[src/rtl/commu_pkg.sv]
// Shared state and channel encodings for the commu frame scheduler.
package commu_pkg;

   typedef enum logic [1:0] {
      ST_IDLE = 2'd0,
      ST_WAIT = 2'd1,
      ST_GAP  = 2'd2
   } state_t;

   localparam logic CH0 = 1'b0;
   localparam logic CH1 = 1'b1;

endpackage

[src/rtl/commu_rr_arb2.sv]
// Two-input round-robin arbiter; last_gnt flips priority only when a grant is taken.
module commu_rr_arb2
   import commu_pkg::*;
(
   input  logic clk_sys,
   input  logic rst_n,
   input  logic req_ch0,
   input  logic req_ch1,
   input  logic take,
   output logic gnt_vld,
   output logic gnt
);

   logic last_gnt_d;
   logic last_gnt_q;

   always_comb begin
      gnt_vld = req_ch0 | req_ch1;
      if (req_ch0 && req_ch1) begin
         gnt = ~last_gnt_q;
      end else if (req_ch1) begin
         gnt = CH1;
      end else begin
         gnt = CH0;
      end
      last_gnt_d = take ? gnt : last_gnt_q;
   end

   // Reset to CH1 so that ch0 wins the very first tie.
   always_ff @(posedge clk_sys or negedge rst_n) begin
      if (!rst_n) begin
         last_gnt_q <= CH1;
      end else begin
         last_gnt_q <= last_gnt_d;
      end
   end

endmodule

[src/rtl/commu_sched.sv]
// Frame scheduler in front of commu_push: round-robin grant, push handshake, inter-frame gap.
// Optional push-timeout watchdog enabled by defining COMMU_SCHED_TMO_EN.
module commu_sched
   import commu_pkg::*;
#(
   parameter int GAP_CYC = 16,
   parameter int TMO_CYC = 65535
) (
   input  logic        clk_sys,
   input  logic        rst_n,
   input  logic        cfg_en,
   input  logic        req_ch0,
   input  logic        req_ch1,
   output logic        ack_ch0,
   output logic        ack_ch1,
   output logic        buf_sel,
   output logic        fire_push,
   input  logic        done_push,
   output logic        busy,
   output logic [15:0] frm_cnt,
   output logic        err_tmo,
   input  logic        clr_err
);

   state_t      state_q, state_d;
   logic        buf_sel_q, buf_sel_d;
   logic        fire_push_q, fire_push_d;
   logic        ack_ch0_q, ack_ch0_d;
   logic        ack_ch1_q, ack_ch1_d;
   logic        busy_q, busy_d;
   logic [15:0] frm_cnt_q, frm_cnt_d;
   logic [15:0] gap_cnt_q, gap_cnt_d;

   logic gnt_vld;
   logic gnt;
   logic take;
   logic done_ok;
   logic tmo_hit;

   commu_rr_arb2 u_arb (
      .clk_sys (clk_sys),
      .rst_n   (rst_n),
      .req_ch0 (req_ch0),
      .req_ch1 (req_ch1),
      .take    (take),
      .gnt_vld (gnt_vld),
      .gnt     (gnt)
   );

   assign take    = (state_q == ST_IDLE) && cfg_en && gnt_vld;
   // A completion coinciding with our own fire pulse belongs to nothing we started.
   assign done_ok = (state_q == ST_WAIT) && done_push && !fire_push_q;

`ifdef COMMU_SCHED_TMO_EN
   logic [15:0] tmo_cnt_q, tmo_cnt_d;
   logic [15:0] tmo_nxt;
   logic        err_tmo_q, err_tmo_d;

   assign tmo_nxt = tmo_cnt_q + 16'd1;
   assign tmo_hit = (state_q == ST_WAIT) && !done_ok && (tmo_nxt == 16'(TMO_CYC));

   always_comb begin
      tmo_cnt_d = tmo_cnt_q;
      if (take) begin
         tmo_cnt_d = '0;
      end else if (state_q == ST_WAIT) begin
         tmo_cnt_d = tmo_nxt;
      end
      err_tmo_d = err_tmo_q;
      if (clr_err) begin
         err_tmo_d = 1'b0;
      end
      if (tmo_hit) begin
         err_tmo_d = 1'b1;
      end
   end

   always_ff @(posedge clk_sys or negedge rst_n) begin
      if (!rst_n) begin
         tmo_cnt_q <= '0;
         err_tmo_q <= 1'b0;
      end else begin
         tmo_cnt_q <= tmo_cnt_d;
         err_tmo_q <= err_tmo_d;
      end
   end

   assign err_tmo = err_tmo_q;
`else
   logic unused_tmo;

   assign tmo_hit    = 1'b0;
   assign err_tmo    = 1'b0;
   assign unused_tmo = clr_err ^ (TMO_CYC == 0);
`endif

   always_comb begin
      state_d     = state_q;
      buf_sel_d   = buf_sel_q;
      fire_push_d = 1'b0;
      ack_ch0_d   = 1'b0;
      ack_ch1_d   = 1'b0;
      frm_cnt_d   = frm_cnt_q;
      gap_cnt_d   = gap_cnt_q;
      case (state_q)
         ST_IDLE: begin
            if (take) begin
               state_d     = ST_WAIT;
               buf_sel_d   = gnt;
               fire_push_d = 1'b1;
            end
         end
         ST_WAIT: begin
            if (done_ok || tmo_hit) begin
               if (done_ok) begin
                  ack_ch0_d = (buf_sel_q == CH0);
                  ack_ch1_d = (buf_sel_q == CH1);
                  frm_cnt_d = frm_cnt_q + 16'd1;
               end
               if (GAP_CYC == 0) begin
                  state_d = ST_IDLE;
               end else begin
                  state_d   = ST_GAP;
                  gap_cnt_d = 16'(GAP_CYC);
               end
            end
         end
         ST_GAP: begin
            if (gap_cnt_q <= 16'd1) begin
               state_d = ST_IDLE;
            end else begin
               gap_cnt_d = gap_cnt_q - 16'd1;
            end
         end
         default: begin
            state_d = ST_IDLE;
         end
      endcase
      busy_d = (state_d != ST_IDLE);
   end

   always_ff @(posedge clk_sys or negedge rst_n) begin
      if (!rst_n) begin
         state_q     <= ST_IDLE;
         buf_sel_q   <= CH0;
         fire_push_q <= 1'b0;
         ack_ch0_q   <= 1'b0;
         ack_ch1_q   <= 1'b0;
         busy_q      <= 1'b0;
         frm_cnt_q   <= '0;
         gap_cnt_q   <= '0;
      end else begin
         state_q     <= state_d;
         buf_sel_q   <= buf_sel_d;
         fire_push_q <= fire_push_d;
         ack_ch0_q   <= ack_ch0_d;
         ack_ch1_q   <= ack_ch1_d;
         busy_q      <= busy_d;
         frm_cnt_q   <= frm_cnt_d;
         gap_cnt_q   <= gap_cnt_d;
      end
   end

   assign buf_sel   = buf_sel_q;
   assign fire_push = fire_push_q;
   assign ack_ch0   = ack_ch0_q;
   assign ack_ch1   = ack_ch1_q;
   assign busy      = busy_q;
   assign frm_cnt   = frm_cnt_q;

endmodule

[config.mk]
export PLATFORM = asap7
export DESIGN_NAME = commu_sched
export DESIGN_NICKNAME = d
export VERILOG_FILES = /design/src/rtl/commu_pkg.sv /design/src/rtl/commu_rr_arb2.sv /design/src/rtl/commu_sched.sv
export SDC_FILE = /design/constraint.sdc
export NUM_CORES = 1
export LEC_CHECK = 0
export BUFFER_PORTS_ARGS = -buffer_cell BUFx2_ASAP7_75t_R
export CORE_MARGIN = 0.5
export CORE_UTILIZATION = 45
export CORNER = TC
export DETAILED_ROUTE_END_ITERATION = 8
export GPL_ROUTABILITY_DRIVEN = 0
export PLACE_DENSITY_LB_ADDON = 0.12
export SETUP_SLACK_MARGIN = 30.0
export SLEW_MARGIN = 10
export SYNTH_ARGS = -nofsm -noshare
export SYNTH_HDL_FRONTEND = slang
export SYNTH_SLANG_ARGS = --single-unit
export TNS_END_PERCENT = 100
[constraint.sdc]
# times in ps, capacitances in fF
create_clock -name clk_sys -period 371 [get_ports clk_sys]
set_input_delay 74.2 -clock clk_sys [delete_from_list [all_inputs] [get_ports clk_sys]]
set_output_delay 74.2 -clock clk_sys [all_outputs]
set_load 1 [all_outputs]
==> metrics.log, run 1 <==
[metrics] number of sinks driven by the clock tree: 40
[metrics] buffers inserted during post-CTS setup optimization: 0
[metrics] CTS Buf Count: 5
[metrics] smallest setup slack after layout: 43.87 ps
[metrics] DRC violation count after routing: 0
[metrics] Post-Route Setup TNS: 0 ps
[metrics] R2R setup slack: 44 ps
[metrics] launching element type of the critical path: flip-flop
[metrics] number of vias after detailed routing: 1900
[metrics] maximum vdd drop: 0.002556 V
[metrics] Mapped Cells: 197
[metrics] post-detailed-placement half-perimeter wirelength: 318.5 µm
[metrics] main area contributors after synthesis: DFFASRHQNx1_ASAP7_75t_R, XNOR2x2_ASAP7_75t_R, INVx1_ASAP7_75t_R, OR3x1_ASAP7_75t_R, AND2x2_ASAP7_75t_R
[metrics] count of final max-slew check failures: 0
[metrics] final count of hold timing violations: 0
[metrics] DR pass1 iterations: 2
[metrics] Final Critical Period: 327.1 ps
[metrics] transition time at the pin with the least slew margin: 178.5 ps
[metrics] Worst setup EP type: flip-flop
[metrics] status: completed
[metrics] total routing resource utilization after global routing: 7.499%
[metrics] layout overhead on the synthesized area: 18.58%
[metrics] full die area: 82.76 µm²
[metrics] overall overflow remaining after global route: 0
[metrics] Site Rows: 29
[metrics] final routed wire length divided by cell count: 1.409 µm
[metrics] routed wl M4: 27 µm
[metrics] Die Span Y: 9.097 µm
[metrics] Max Fanout on Critical Path: 12
[metrics] Final Setup Violations: 0
[metrics] floorplan core area: 63.00 µm²
[metrics] Synth top area share: 51.38%
[metrics] Max Clk Rate: 3.057 GHz
[metrics] number of antenna repair diodes: 0
[metrics] number of buffers on the longest clock path: 2
[metrics] count of boundary I/O pins: 29
[metrics] total of buffers placed on input and output ports: 26
[metrics] post-route M2 wirelength: 188 µm
[metrics] worst min-delay path category: in2reg
[metrics] CTS Root Buffer Type: BUFx2_ASAP7_75t_R
[metrics] Iteration-0 DRC Markers: 42
[metrics] share of final-layout standard cells stronger than drive strength 1: 26.34%
[metrics] count of different cell masters after synthesis: 26
[metrics] via count normalized by instance count: 5.938
[metrics] horizontal die dimension: 9.097 µm
[metrics] insertion delay to the later sink of the worst-skew pair: 53 ps
[metrics] mean instance size in the synthesized netlist: 0.1498 µm²
[metrics] power per cell area: 12940 mW/mm²
[metrics] start-to-end type of the worst setup path: reg2reg
[metrics] setup repair after global routing missed its margin: no
[metrics] largest net degree at the start of global routing: 41
[metrics] number of nets in the layout: 269
[metrics] worst slew margin relative to its limit: 44.23%
[metrics] wire length of the first global-routing pass: 758 µm
[metrics] final period utilization: 88.18%
[metrics] vias in the first global route: 1763
[metrics] sequential area share after synthesis: 51.38%
[metrics] clock tree skew after final layout: 6.049 ps
[metrics] number of levels in the clock H-tree: 2
[metrics] cts-stage hold buffer count: 0
[metrics] worst setup timing slack at the placement stage: 32.42 ps
[metrics] Synth Cell Area: 29.51 µm²
[metrics] Max-cap violations: 0
[metrics] starting density of the core: 46.84%
[metrics] post-detailed-routing wire length: 451 µm
[metrics] data required time at the worst endpoint: 405 ps
[metrics] leakage power figure: 0.02389 µW
[metrics] clock-pin slew on the worst setup and hold paths: 36 ps
[metrics] Arrival @ worst endpoint: 361 ps
[metrics] library cell with the largest summed area after synthesis: DFFASRHQNx1_ASAP7_75t_R
[metrics] ANT nets after route: 0
[metrics] number of gates given a new drive strength after cts: 0
[metrics] sum of M3 wire segment lengths after detailed routing: 221 µm
[metrics] yosys synthesis warning count: 1
[metrics] clock tree from TritonCTS: done
[metrics] number of register bits inferred by synthesis: 40
## worst paths after layout
| path | startpoint | endpoint | cells after the start |
|---|---|---|---|
| setup / recovery | gap_cnt_q[6] | gap_cnt_q[0] | 5 |
| hold / removal | req_ch1 | fire_push | 2 |
| setup reg to reg | gap_cnt_q[6] | gap_cnt_q[0] | 5 |
| hold reg to reg | gap_cnt_q[15] | gap_cnt_q[15] | 1 |
| max in group asynchronous | rst_n | u_arb.last_gnt_q | 1 |
| min in group asynchronous | rst_n | frm_cnt[6] | 1 |
## Yosys cell counts
master,instances
NAND2x1_ASAP7_75t_R,7
BUFx3_ASAP7_75t_R,1
TIEHIx1_ASAP7_75t_R,1
AND2x2_ASAP7_75t_R,12
BUFx2_ASAP7_75t_R,6
AND5x1_ASAP7_75t_R,2
OR3x1_ASAP7_75t_R,13
OR2x2_ASAP7_75t_R,7
OA21x2_ASAP7_75t_R,1
AO32x1_ASAP7_75t_R,1
AO21x1_ASAP7_75t_R,7
OAI21x1_ASAP7_75t_R,4
XNOR2x2_ASAP7_75t_R,13
XOR2x2_ASAP7_75t_R,3
NAND3x1_ASAP7_75t_R,1
DFFASRHQNx1_ASAP7_75t_R,40
AND4x1_ASAP7_75t_R,5
AOI211x1_ASAP7_75t_R,2
AOI21x1_ASAP7_75t_R,3
XNOR2x1_ASAP7_75t_R,3
INVx1_ASAP7_75t_R,35
OR4x1_ASAP7_75t_R,10
OR5x1_ASAP7_75t_R,4
NOR2x1_ASAP7_75t_R,6
AND3x1_ASAP7_75t_R,9
TIELOx1_ASAP7_75t_R,1
## cell usage in the layout, fill, tap and decap left out
cell / n
DFFASRHQNx1_ASAP7_75t_R: 40
TIEHIx1_ASAP7_75t_R: 40
XOR2x2_ASAP7_75t_R: 3
AOI211x1_ASAP7_75t_R: 2
AND2x2_ASAP7_75t_R: 12
BUFx8_ASAP7_75t_R: 2
AND5x1_ASAP7_75t_R: 2
AO32x1_ASAP7_75t_R: 1
XNOR2x1_ASAP7_75t_R: 3
OA21x2_ASAP7_75t_R: 1
XNOR2x2_ASAP7_75t_R: 13
OAI21x1_ASAP7_75t_R: 4
TIELOx1_ASAP7_75t_R: 1
INVx1_ASAP7_75t_R: 35
AND4x1_ASAP7_75t_R: 5
NAND2x1_ASAP7_75t_R: 7
NOR2x1_ASAP7_75t_R: 6
BUFx2_ASAP7_75t_R: 31
OR3x1_ASAP7_75t_R: 13
AOI21x1_ASAP7_75t_R: 3
OR5x1_ASAP7_75t_R: 4
NAND3x1_ASAP7_75t_R: 1
AO21x1_ASAP7_75t_R: 7
AND3x1_ASAP7_75t_R: 9
OR2x2_ASAP7_75t_R: 7
OR4x1_ASAP7_75t_R: 10
## stage by stage
stage / hold slack, ps / power [µW] / util (%) / instances / instance area (µm²)
2_1_floorplan: 47.53 / 354.6 / - / 236 / 31.22
3_3_place_gp: 56.74 / 382.5 / 54.41 / 313 / 34.28
3_5_place_dp: 57.70 / 384.4 / 54.41 / 313 / 34.28
4_1_cts: 42.27 / 453.9 / 55.54 / 320 / 34.99
5_1_grt: 39.92 / 469.9 / 55.54 / 320 / 34.99
6_report: 43.60 / 452.7 / 55.54 / 320 / 34.99
## area by class of cell
cell class	instances	area [µm²]
Tap cell	58	1.691
Multi-Input combinational cell	113	12.20
Sequential cell	40	15.16
Timing Repair Buffer	26	1.895
Clock buffer	7	0.7144
Tie cell	41	1.793
Inverter	35	1.531
Fill cell	373	28.01
## report_power, final
part           leakage (µW)  total [µW]  internal, µW  switching, µW
clock network      0.000819        71.7          31.8           39.9
registers           0.00626         188           153           34.9
logic                0.0168         193          95.8           97.3
total                0.0239         453           281            172
## routing by layer
metal | up-vias | share of wire [%] | global-route usage, %
M6 | 0 | 0 | 0
M4 | 20 | 6.0 | 2.369
M7 | - | 0 | 0
M1 | 723 | - | -
M5 | 0 | 3.1 | 2.520
M2 | 1075 | 42 | 17.95
M3 | 82 | 49 | 14.11
## sequential cells by signal (all words and copies together), names as in the netlist
signal            cells
ack_ch0               1
ack_ch1               1
buf_sel               1
busy                  1
fire_push             1
frm_cnt              16
gap_cnt_q            16
state_q               2
u_arb.last_gnt_q      1
## critical path, cell delays in order (launching register included)
cell and delay (ps):
DFFASRHQNx1_ASAP7_75t_R 77, AND4x1_ASAP7_75t_R 46, AND5x1_ASAP7_75t_R 75, NOR2x1_ASAP7_75t_R 55, OR2x2_ASAP7_75t_R 40, OAI21x1_ASAP7_75t_R 12
## kinds of logic (layout without fill, tap and decap cells)
kind of cell	after synthesis	after routing	synth area share, %
simple gates	76	76	24.11
buf+inv	42	68	6.966
xor+xnor	19	19	10.47
compound gates	18	18	6.769
flops	40	40	51.38
other cells	2	41	0.2964
Note: power is estimated with default switching activity, not from simulation.
==> run 2: changes to the inputs <==
- clock period: 371 -> 280 ps (I/O delays scaled with it)
==> metrics.log, run 2 (synthesis gave the netlist of run 1 again) <==
[metrics] post-detailed-placement half-perimeter wirelength: 339.3 µm
[metrics] Placed Cells: 328
[metrics] count of boundary I/O pins: 29
[metrics] clock tree from TritonCTS: done
[metrics] launching element type of the critical path: flip-flop
[metrics] start-to-end type of the worst setup path: reg2reg
[metrics] CP dominant cell by count: OR5x1_ASAP7_75t_R
[metrics] worst setup timing slack at the placement stage: -13.91 ps
[metrics] Max Clk Rate: 3.548 GHz
[metrics] RR Startpoint: state_q[1]
[metrics] worst min-delay path category: in2async
[metrics] highest-utilization routing layer at the global route stage: M2
[metrics] number of antenna repair diodes: 0
[metrics] transition time at the pin with the least slew margin: 90.82 ps
[metrics] M3 Usage GRT: 15.77%
[metrics] number of levels in the clock H-tree: 2
[metrics] sum of M3 wire segment lengths after detailed routing: 238 µm
[metrics] Post-Route Setup TNS: -1.842 ps
[metrics] clock tree skew after final layout: 4.800 ps
[metrics] routed wl M4: 31 µm
[metrics] CP Launch Point: state_q[1]
[metrics] smallest setup slack after layout: -1.842 ps
[metrics] maximum vdd drop: 0.004058 V
[metrics] count of final max-slew check failures: 0
[metrics] Placed Instance Area: 35.85 µm²
[metrics] ANT nets after route: 0
[metrics] vias in the first global route: 1808
[metrics] total routing resource utilization after global routing: 7.476%
[metrics] floorplan core area: 63.00 µm²
[metrics] overall overflow remaining after global route: 0
[metrics] Final Cell Area: 38.40 µm²
[metrics] largest net degree at the start of global routing: 26
[metrics] DR pass1 iterations: 3
[metrics] leakage power figure: 0.02950 µW
[metrics] CTS Root Buffer Type: BUFx2_ASAP7_75t_R
[metrics] Site Rows: 29
[metrics] horizontal die dimension: 9.097 µm
[metrics] starting density of the core: 46.84%
[metrics] status: finished with violations
[metrics] Layout Cells excl Fill: 353
[metrics] number of vias after detailed routing: 1927
[metrics] M2 global-route usage: 16.48%
[metrics] insertion delay to the later sink of the worst-skew pair: 52 ps
[metrics] share of final-layout standard cells stronger than drive strength 1: 36.61%
[metrics] setup repair after global routing missed its margin: yes
[metrics] layout overhead on the synthesized area: 30.14%
[metrics] max incr delay on CP: 68 ps
[metrics] Worst path slowest cell: OR5x1_ASAP7_75t_R
[metrics] total of buffers placed on input and output ports: 26
[metrics] post-detailed-routing wire length: 456 µm
[metrics] Arrival @ worst endpoint: 316 ps
[metrics] Die Span Y: 9.097 µm
[metrics] Max Fanout on Critical Path: 7
[metrics] wire length of the first global-routing pass: 767 µm
[metrics] Max-cap violations: 0
[metrics] power per cell area: 17430 mW/mm²
[metrics] Iteration-0 DRC Markers: 22
[metrics] number of sinks driven by the clock tree: 40
[metrics] violations in the final reports: negative setup slack
[metrics] CTS Buf Count: 5
[metrics] top library cells by usage in the layout, fill and taps aside: DFFASRHQNx1_ASAP7_75t_R, TIEHIx1_ASAP7_75t_R, INVx1_ASAP7_75t_R
[metrics] full die area: 82.76 µm²
[metrics] worst slew margin relative to its limit: 71.62%
[metrics] Final Critical Period: 281.8 ps
[metrics] clock-pin slew on the worst setup and hold paths: 35 ps
[metrics] final count of hold timing violations: 0
[metrics] number of buffers on the longest clock path: 2
[metrics] post-route M2 wirelength: 175 µm
[metrics] overall power of the completed layout: 669.3 µW
[metrics] routing usage on M4: 2.008%
[metrics] final period utilization: 100.7%
[metrics] final routed wire length divided by cell count: 1.292 µm
[metrics] Final Setup Violations: 1
[metrics] via count normalized by instance count: 5.459
[metrics] series of cell instances along the critical path: INVx2, OR5x1, OR5x1, OR5x1, XNOR2x1
[metrics] Worst setup EP type: flip-flop
[metrics] number of nets in the layout: 302
[metrics] data required time at the worst endpoint: 314 ps
[metrics] DRC violation count after routing: 0
[run 2: cell count changes in the layout (fill, tap and decap cells not counted), moves of 2 or more]
cell | previous run | this run
BUFx3_ASAP7_75t_R | 0 | 29
AND4x1_ASAP7_75t_R | 5 | 3
AND4x2_ASAP7_75t_R | 0 | 2
AND5x2_ASAP7_75t_R | 0 | 2
BUFx2_ASAP7_75t_R | 31 | 33
BUFx8_ASAP7_75t_R | 2 | 0
[run 2: final timing paths]
path,to,slack (ps),cells after the start
max in group asynchronous,frm_cnt[2],177,3
setup / recovery,frm_cnt[15],-2,5
hold / removal,gap_cnt_q[3],18,2
hold reg to reg,ack_ch1,65,1
setup reg to reg,frm_cnt[15],-2,5
min in group clk_sys,fire_push,26,2
[run 2: area by class of cell]
cell class	count	area [µm²]
clock buffer	7	0.6415
fill	362	24.60
inverter	35	1.545
multi-input combinational	115	12.92
sequential	40	15.16
tap	58	1.691
tie	41	1.793
timing repair buffer	57	4.651
[run 2: critical path, delay by kind of cell, from the launching register on]
kind	cells	cell delay, ps
buffers and inverters	1	11
DFF	1	68
xor gates and xnor gates	1	15
and+or+nand+nor	3	169
[run 2: routing by layer]
metal | vias to the layer above | part of all wire [%]
M6 | 0 | 0
M1 | 794 | -
M4 | 19 | 6.8
M5 | 0 | 2.2
M2 | 1040 | 38
M3 | 74 | 52
M7 | - | 0
[run 2: repair_timing]
action | in CTS | in global routing
cloned | 1 | 1
hold endpoints to repair | 0 | 3
hold buffers | 0 | 1
setup endpoints to repair | 27 | 23
pin swaps | 11 | 9
resized for setup | 2 | 3
setup buffers | 12 | 3
[run 2: through the flow]
stage / hold WS (ps) / util [%]
after floorplan: 29.33 / -
after global placement: 61.08 / 56.91
after detailed placement: 61.32 / 56.91
after CTS: 2.599 / 59.89
after global routing: 14.26 / 60.96
final: 18.43 / 60.96
[run 2: where the power goes]
group | switching (µW) | internal, µW
logic | 166 | 181
clock network | 50.5 | 36.7
registers | 32.2 | 203
==> run 3: changes to the inputs <==
- SYNTH_HIERARCHICAL: default -> 1
- SYNTH_MINIMUM_KEEP_SIZE: default -> 0
==> metrics.log, run 3 <==
[metrics] status: finished with violations
[metrics] violations in the final reports: negative setup slack
[metrics] dominant register cell in the synthesized netlist: DFFASRHQNx1_ASAP7_75t_R
[metrics] leakage power figure: 0.03708 µW
[metrics] largest net degree at the start of global routing: 25
[metrics] Commonest cells post-synth: DFFASRHQNx1_ASAP7_75t_R, INVx1_ASAP7_75t_R, AND2x2_ASAP7_75t_R, XNOR2x2_ASAP7_75t_R, AND3x1_ASAP7_75t_R
[metrics] power per cell area: 5383 mW/mm²
[metrics] post-detailed-placement half-perimeter wirelength: 359.9 µm
[metrics] yosys synthesis warning count: 33
[metrics] count of final max-slew check failures: 0
[metrics] Buf+Inv Stages, Crit Path: 0
[metrics] number of vias after detailed routing: 2019
[metrics] CP dominant cell by count: OR5x1_ASAP7_75t_R
[metrics] minimum hold slack: 1.324 ps
[metrics] post-route M2 wirelength: 201 µm
[metrics] ANT nets after route: 0
[metrics] Post-Route Setup TNS: -25.27 ps
[metrics] number of fill cells in the layout: 350
[metrics] DRC violation count after routing: 0
[metrics] Arrival @ worst endpoint: 326 ps
[metrics] final routed wire length divided by cell count: 1.373 µm
[metrics] data required time at the worst endpoint: 315 ps
[metrics] vias in the first global route: 1951
[metrics] capture instance of the worst register-to-register path: frm_cnt[15]
[metrics] Layout Cells excl Fill: 354
[metrics] depth of the worst register-to-register path: 5
[metrics] floorplan core area: 62.58 µm²
[metrics] insertion delay to the later sink of the worst-skew pair: 54 ps
[metrics] overall overflow remaining after global route: 0
[metrics] total routing resource utilization after global routing: 8.229%
[metrics] routed wl M4: 21 µm
[metrics] dominant combinational cell family by area after synthesis: simple AND/OR/NAND/NOR gates
[metrics] CP Launch Point: frm_cnt[1]
[metrics] Iteration-0 DRC Markers: 55
[metrics] transition time at the pin with the least slew margin: 95.32 ps
[metrics] clock tree skew after final layout: 5.452 ps
[metrics] mean instance size in the synthesized netlist: 0.1555 µm²
[metrics] number of antenna repair diodes: 0
[metrics] series of cell instances along the critical path: OR2x2, OR5x1, OR5x1, OR4x1, XNOR2x1
[metrics] Max-cap violations: 0
[metrics] parity-gate share of the synthesized area counting xor and xnor cells: 8.421%
[metrics] R2R setup slack: -10 ps
[metrics] number of levels in the clock H-tree: 2
[metrics] via count normalized by instance count: 5.703
[metrics] count of boundary I/O pins: 29
[metrics] cell family contributing the most delay on the critical path: simple AND/OR/NAND/NOR gates
[metrics] compound-cell area share of the yosys netlist: 11.88%
[metrics] final count of hold timing violations: 0
[metrics] starting density of the core: 46.48%
[metrics] number of sinks driven by the clock tree: 40
[metrics] full die area: 81.70 µm²
[metrics] layout overhead on the synthesized area: 34.44%
[metrics] launching element type of the critical path: flip-flop
[metrics] maximum vdd drop: 0.002424 V
[metrics] Synth top area share: 52.13%
[metrics] Max Fanout on Critical Path: 3
[metrics] wire length of the first global-routing pass: 828 µm
[metrics] CTS Buf Count: 5
[metrics] DR pass1 iterations: 2
[metrics] total of buffers placed on input and output ports: 26
[metrics] termination of the worst setup path: frm_cnt[15]
[metrics] Final Setup Violations: 5
[metrics] RR Startpoint: frm_cnt[1]
[metrics] count of different cell masters after synthesis: 28
[metrics] Final Critical Period: 290.4 ps
[metrics] top library cells by usage in the layout, fill and taps aside: BUFx3_ASAP7_75t_R, DFFASRHQNx1_ASAP7_75t_R, TIEHIx1_ASAP7_75t_R
[metrics] share of async-settable or async-resettable flops after synthesis: 100.0%
[metrics] adder-cell share of the synthesized area: 0%
[metrics] Worst path slowest cell: DFFASRHQNx1_ASAP7_75t_R
[metrics] most frequent cell after synthesis: DFFASRHQNx1_ASAP7_75t_R
[metrics] library cell with the largest summed area after synthesis: DFFASRHQNx1_ASAP7_75t_R
[metrics] post-detailed-routing wire length: 486 µm
[metrics] setup repair after global routing missed its margin: yes
[metrics] final period utilization: 103.7%
[metrics] Placed Cells: 333
[metrics] most frequent standard cell in the layout excluding fill and tap cells: BUFx3_ASAP7_75t_R
[metrics] sequential area share after synthesis: 52.13%
[metrics] main area contributors after synthesis: DFFASRHQNx1_ASAP7_75t_R, XNOR2x2_ASAP7_75t_R, INVx1_ASAP7_75t_R, AND2x2_ASAP7_75t_R, OAI21x1_ASAP7_75t_R
[metrics] horizontal die dimension: 9.039 µm
[metrics] Mapped Cells: 187
[metrics] clock tree from TritonCTS: done
[metrics] number of nets in the layout: 303
[metrics] sum of M3 wire segment lengths after detailed routing: 247 µm
[metrics] start-to-end type of the worst setup path: reg2reg
[metrics] number of buffers on the longest clock path: 2
[metrics] Site Rows: 29
[metrics] CTS Root Buffer Type: BUFx2_ASAP7_75t_R
[metrics] Max Clk Rate: 3.444 GHz
[metrics] worst min-delay path category: in2async
[metrics] clock-pin slew on the worst setup and hold paths: 38 ps
[metrics] Synth Cell Area: 29.09 µm²
[metrics] simple logic cell fraction of the synthesized area: 21.15%
[metrics] Worst setup EP type: flip-flop
[metrics] smallest setup slack after layout: -10.36 ps
[metrics] stages on the worst setup path: 5
[metrics] share of final-layout standard cells stronger than drive strength 1: 40.20%
[metrics] overall power of the completed layout: 210.5 µW
[metrics] worst slew margin relative to its limit: 70.21%
[metrics] max incr delay on CP: 66 ps
[metrics] number of register bits inferred by synthesis: 40
[metrics] Die Span Y: 9.039 µm
run 3: cell types whose count changed after synthesis, moves of 2 or more:
cell,delta
OR2x2_ASAP7_75t_R,-2
XNOR2x2_ASAP7_75t_R,-2
XOR2x2_ASAP7_75t_R,-2
NOR2x1_ASAP7_75t_R,-2
AND4x1_ASAP7_75t_R,+3
OAI21x1_ASAP7_75t_R,+4
AOI21x1_ASAP7_75t_R,+2
OR4x1_ASAP7_75t_R,-7
AOI211x1_ASAP7_75t_R,+2
INVx1_ASAP7_75t_R,-7
OR3x1_ASAP7_75t_R,-5
OA21x2_ASAP7_75t_R,+3
run 3: final cells by class:
cell class                      count  area, µm²  area share, %
Timing Repair Buffer               70      5.919          15.14
Sequential cell                    40      15.16          38.78
Clock buffer                        7     0.6415          1.641
Inverter                           28      1.225          3.132
Multi-Input combinational cell    110      12.67          32.40
Tie cell                           41      1.793          4.586
Tap cell                           58      1.691          4.325
run 3: per-layer routing:
layer | track usage [%] | part of all wire (%) | vias up
M3 | 16.03 | 51 | 76
M5 | 2.776 | 2.9 | 0
M4 | 2.299 | 4.3 | 19
M6 | 0 | 0 | 0
M7 | 0 | 0 | -
M1 | - | - | 786
M2 | 19.40 | 41 | 1138
run 3: report_power, final:
group | internal (µW) | total [µW] | switching, µW
logic | 1.87 | 9.99 | 8.09
clock network | 36.7 | 89.6 | 52.9
registers | 111 | 111 | 0
total | 149 | 210 | 61.0
run 3: how the worst min path moves through the flow:
stage,from,end,slack [ps]
5_1_grt,rst_n,frm_cnt[6],0.4
4_1_cts,rst_n,frm_cnt[9],2
2_1_floorplan,rst_n,u_arb/last_gnt_q,29
3_5_place_dp,frm_cnt[15],frm_cnt[15],66
6_report,rst_n,frm_cnt[6],1
3_3_place_gp,frm_cnt[15],frm_cnt[15],65
run 3: logic make-up (layout without fill, tap and decap cells):
kind of cell           after synthesis  count (layout)
AO/OA/AOI/OAI                       30              30
other                                3              41
AND/OR/NAND/NOR                     64              65
buffers and inverters               35             105
flip-flops                          40              40
XOR/XNOR                            15              15
run 3: stage by stage:
stage | util (%) | setup WS [ps] | cell area, µm²
global route | 62.49 | -15.38 | 39.10
global placement | 58.64 | -2.555 | 36.70
finish | 62.49 | -10.36 | 39.10
floorplan | - | -16.73 | 31.07
CTS | 61.65 | -8.737 | 38.58
detailed placement | 58.64 | -6.604 | 36.70
run 3: repair_timing:
item                                    in CTS  in global routing
gates resized for setup                      6                  2
setup buffers                                9                  4
pin swaps                                   18                 19
endpoints found under the setup margin      20                 26
cloned                                       1                  0
hold buffers                                 0                  0
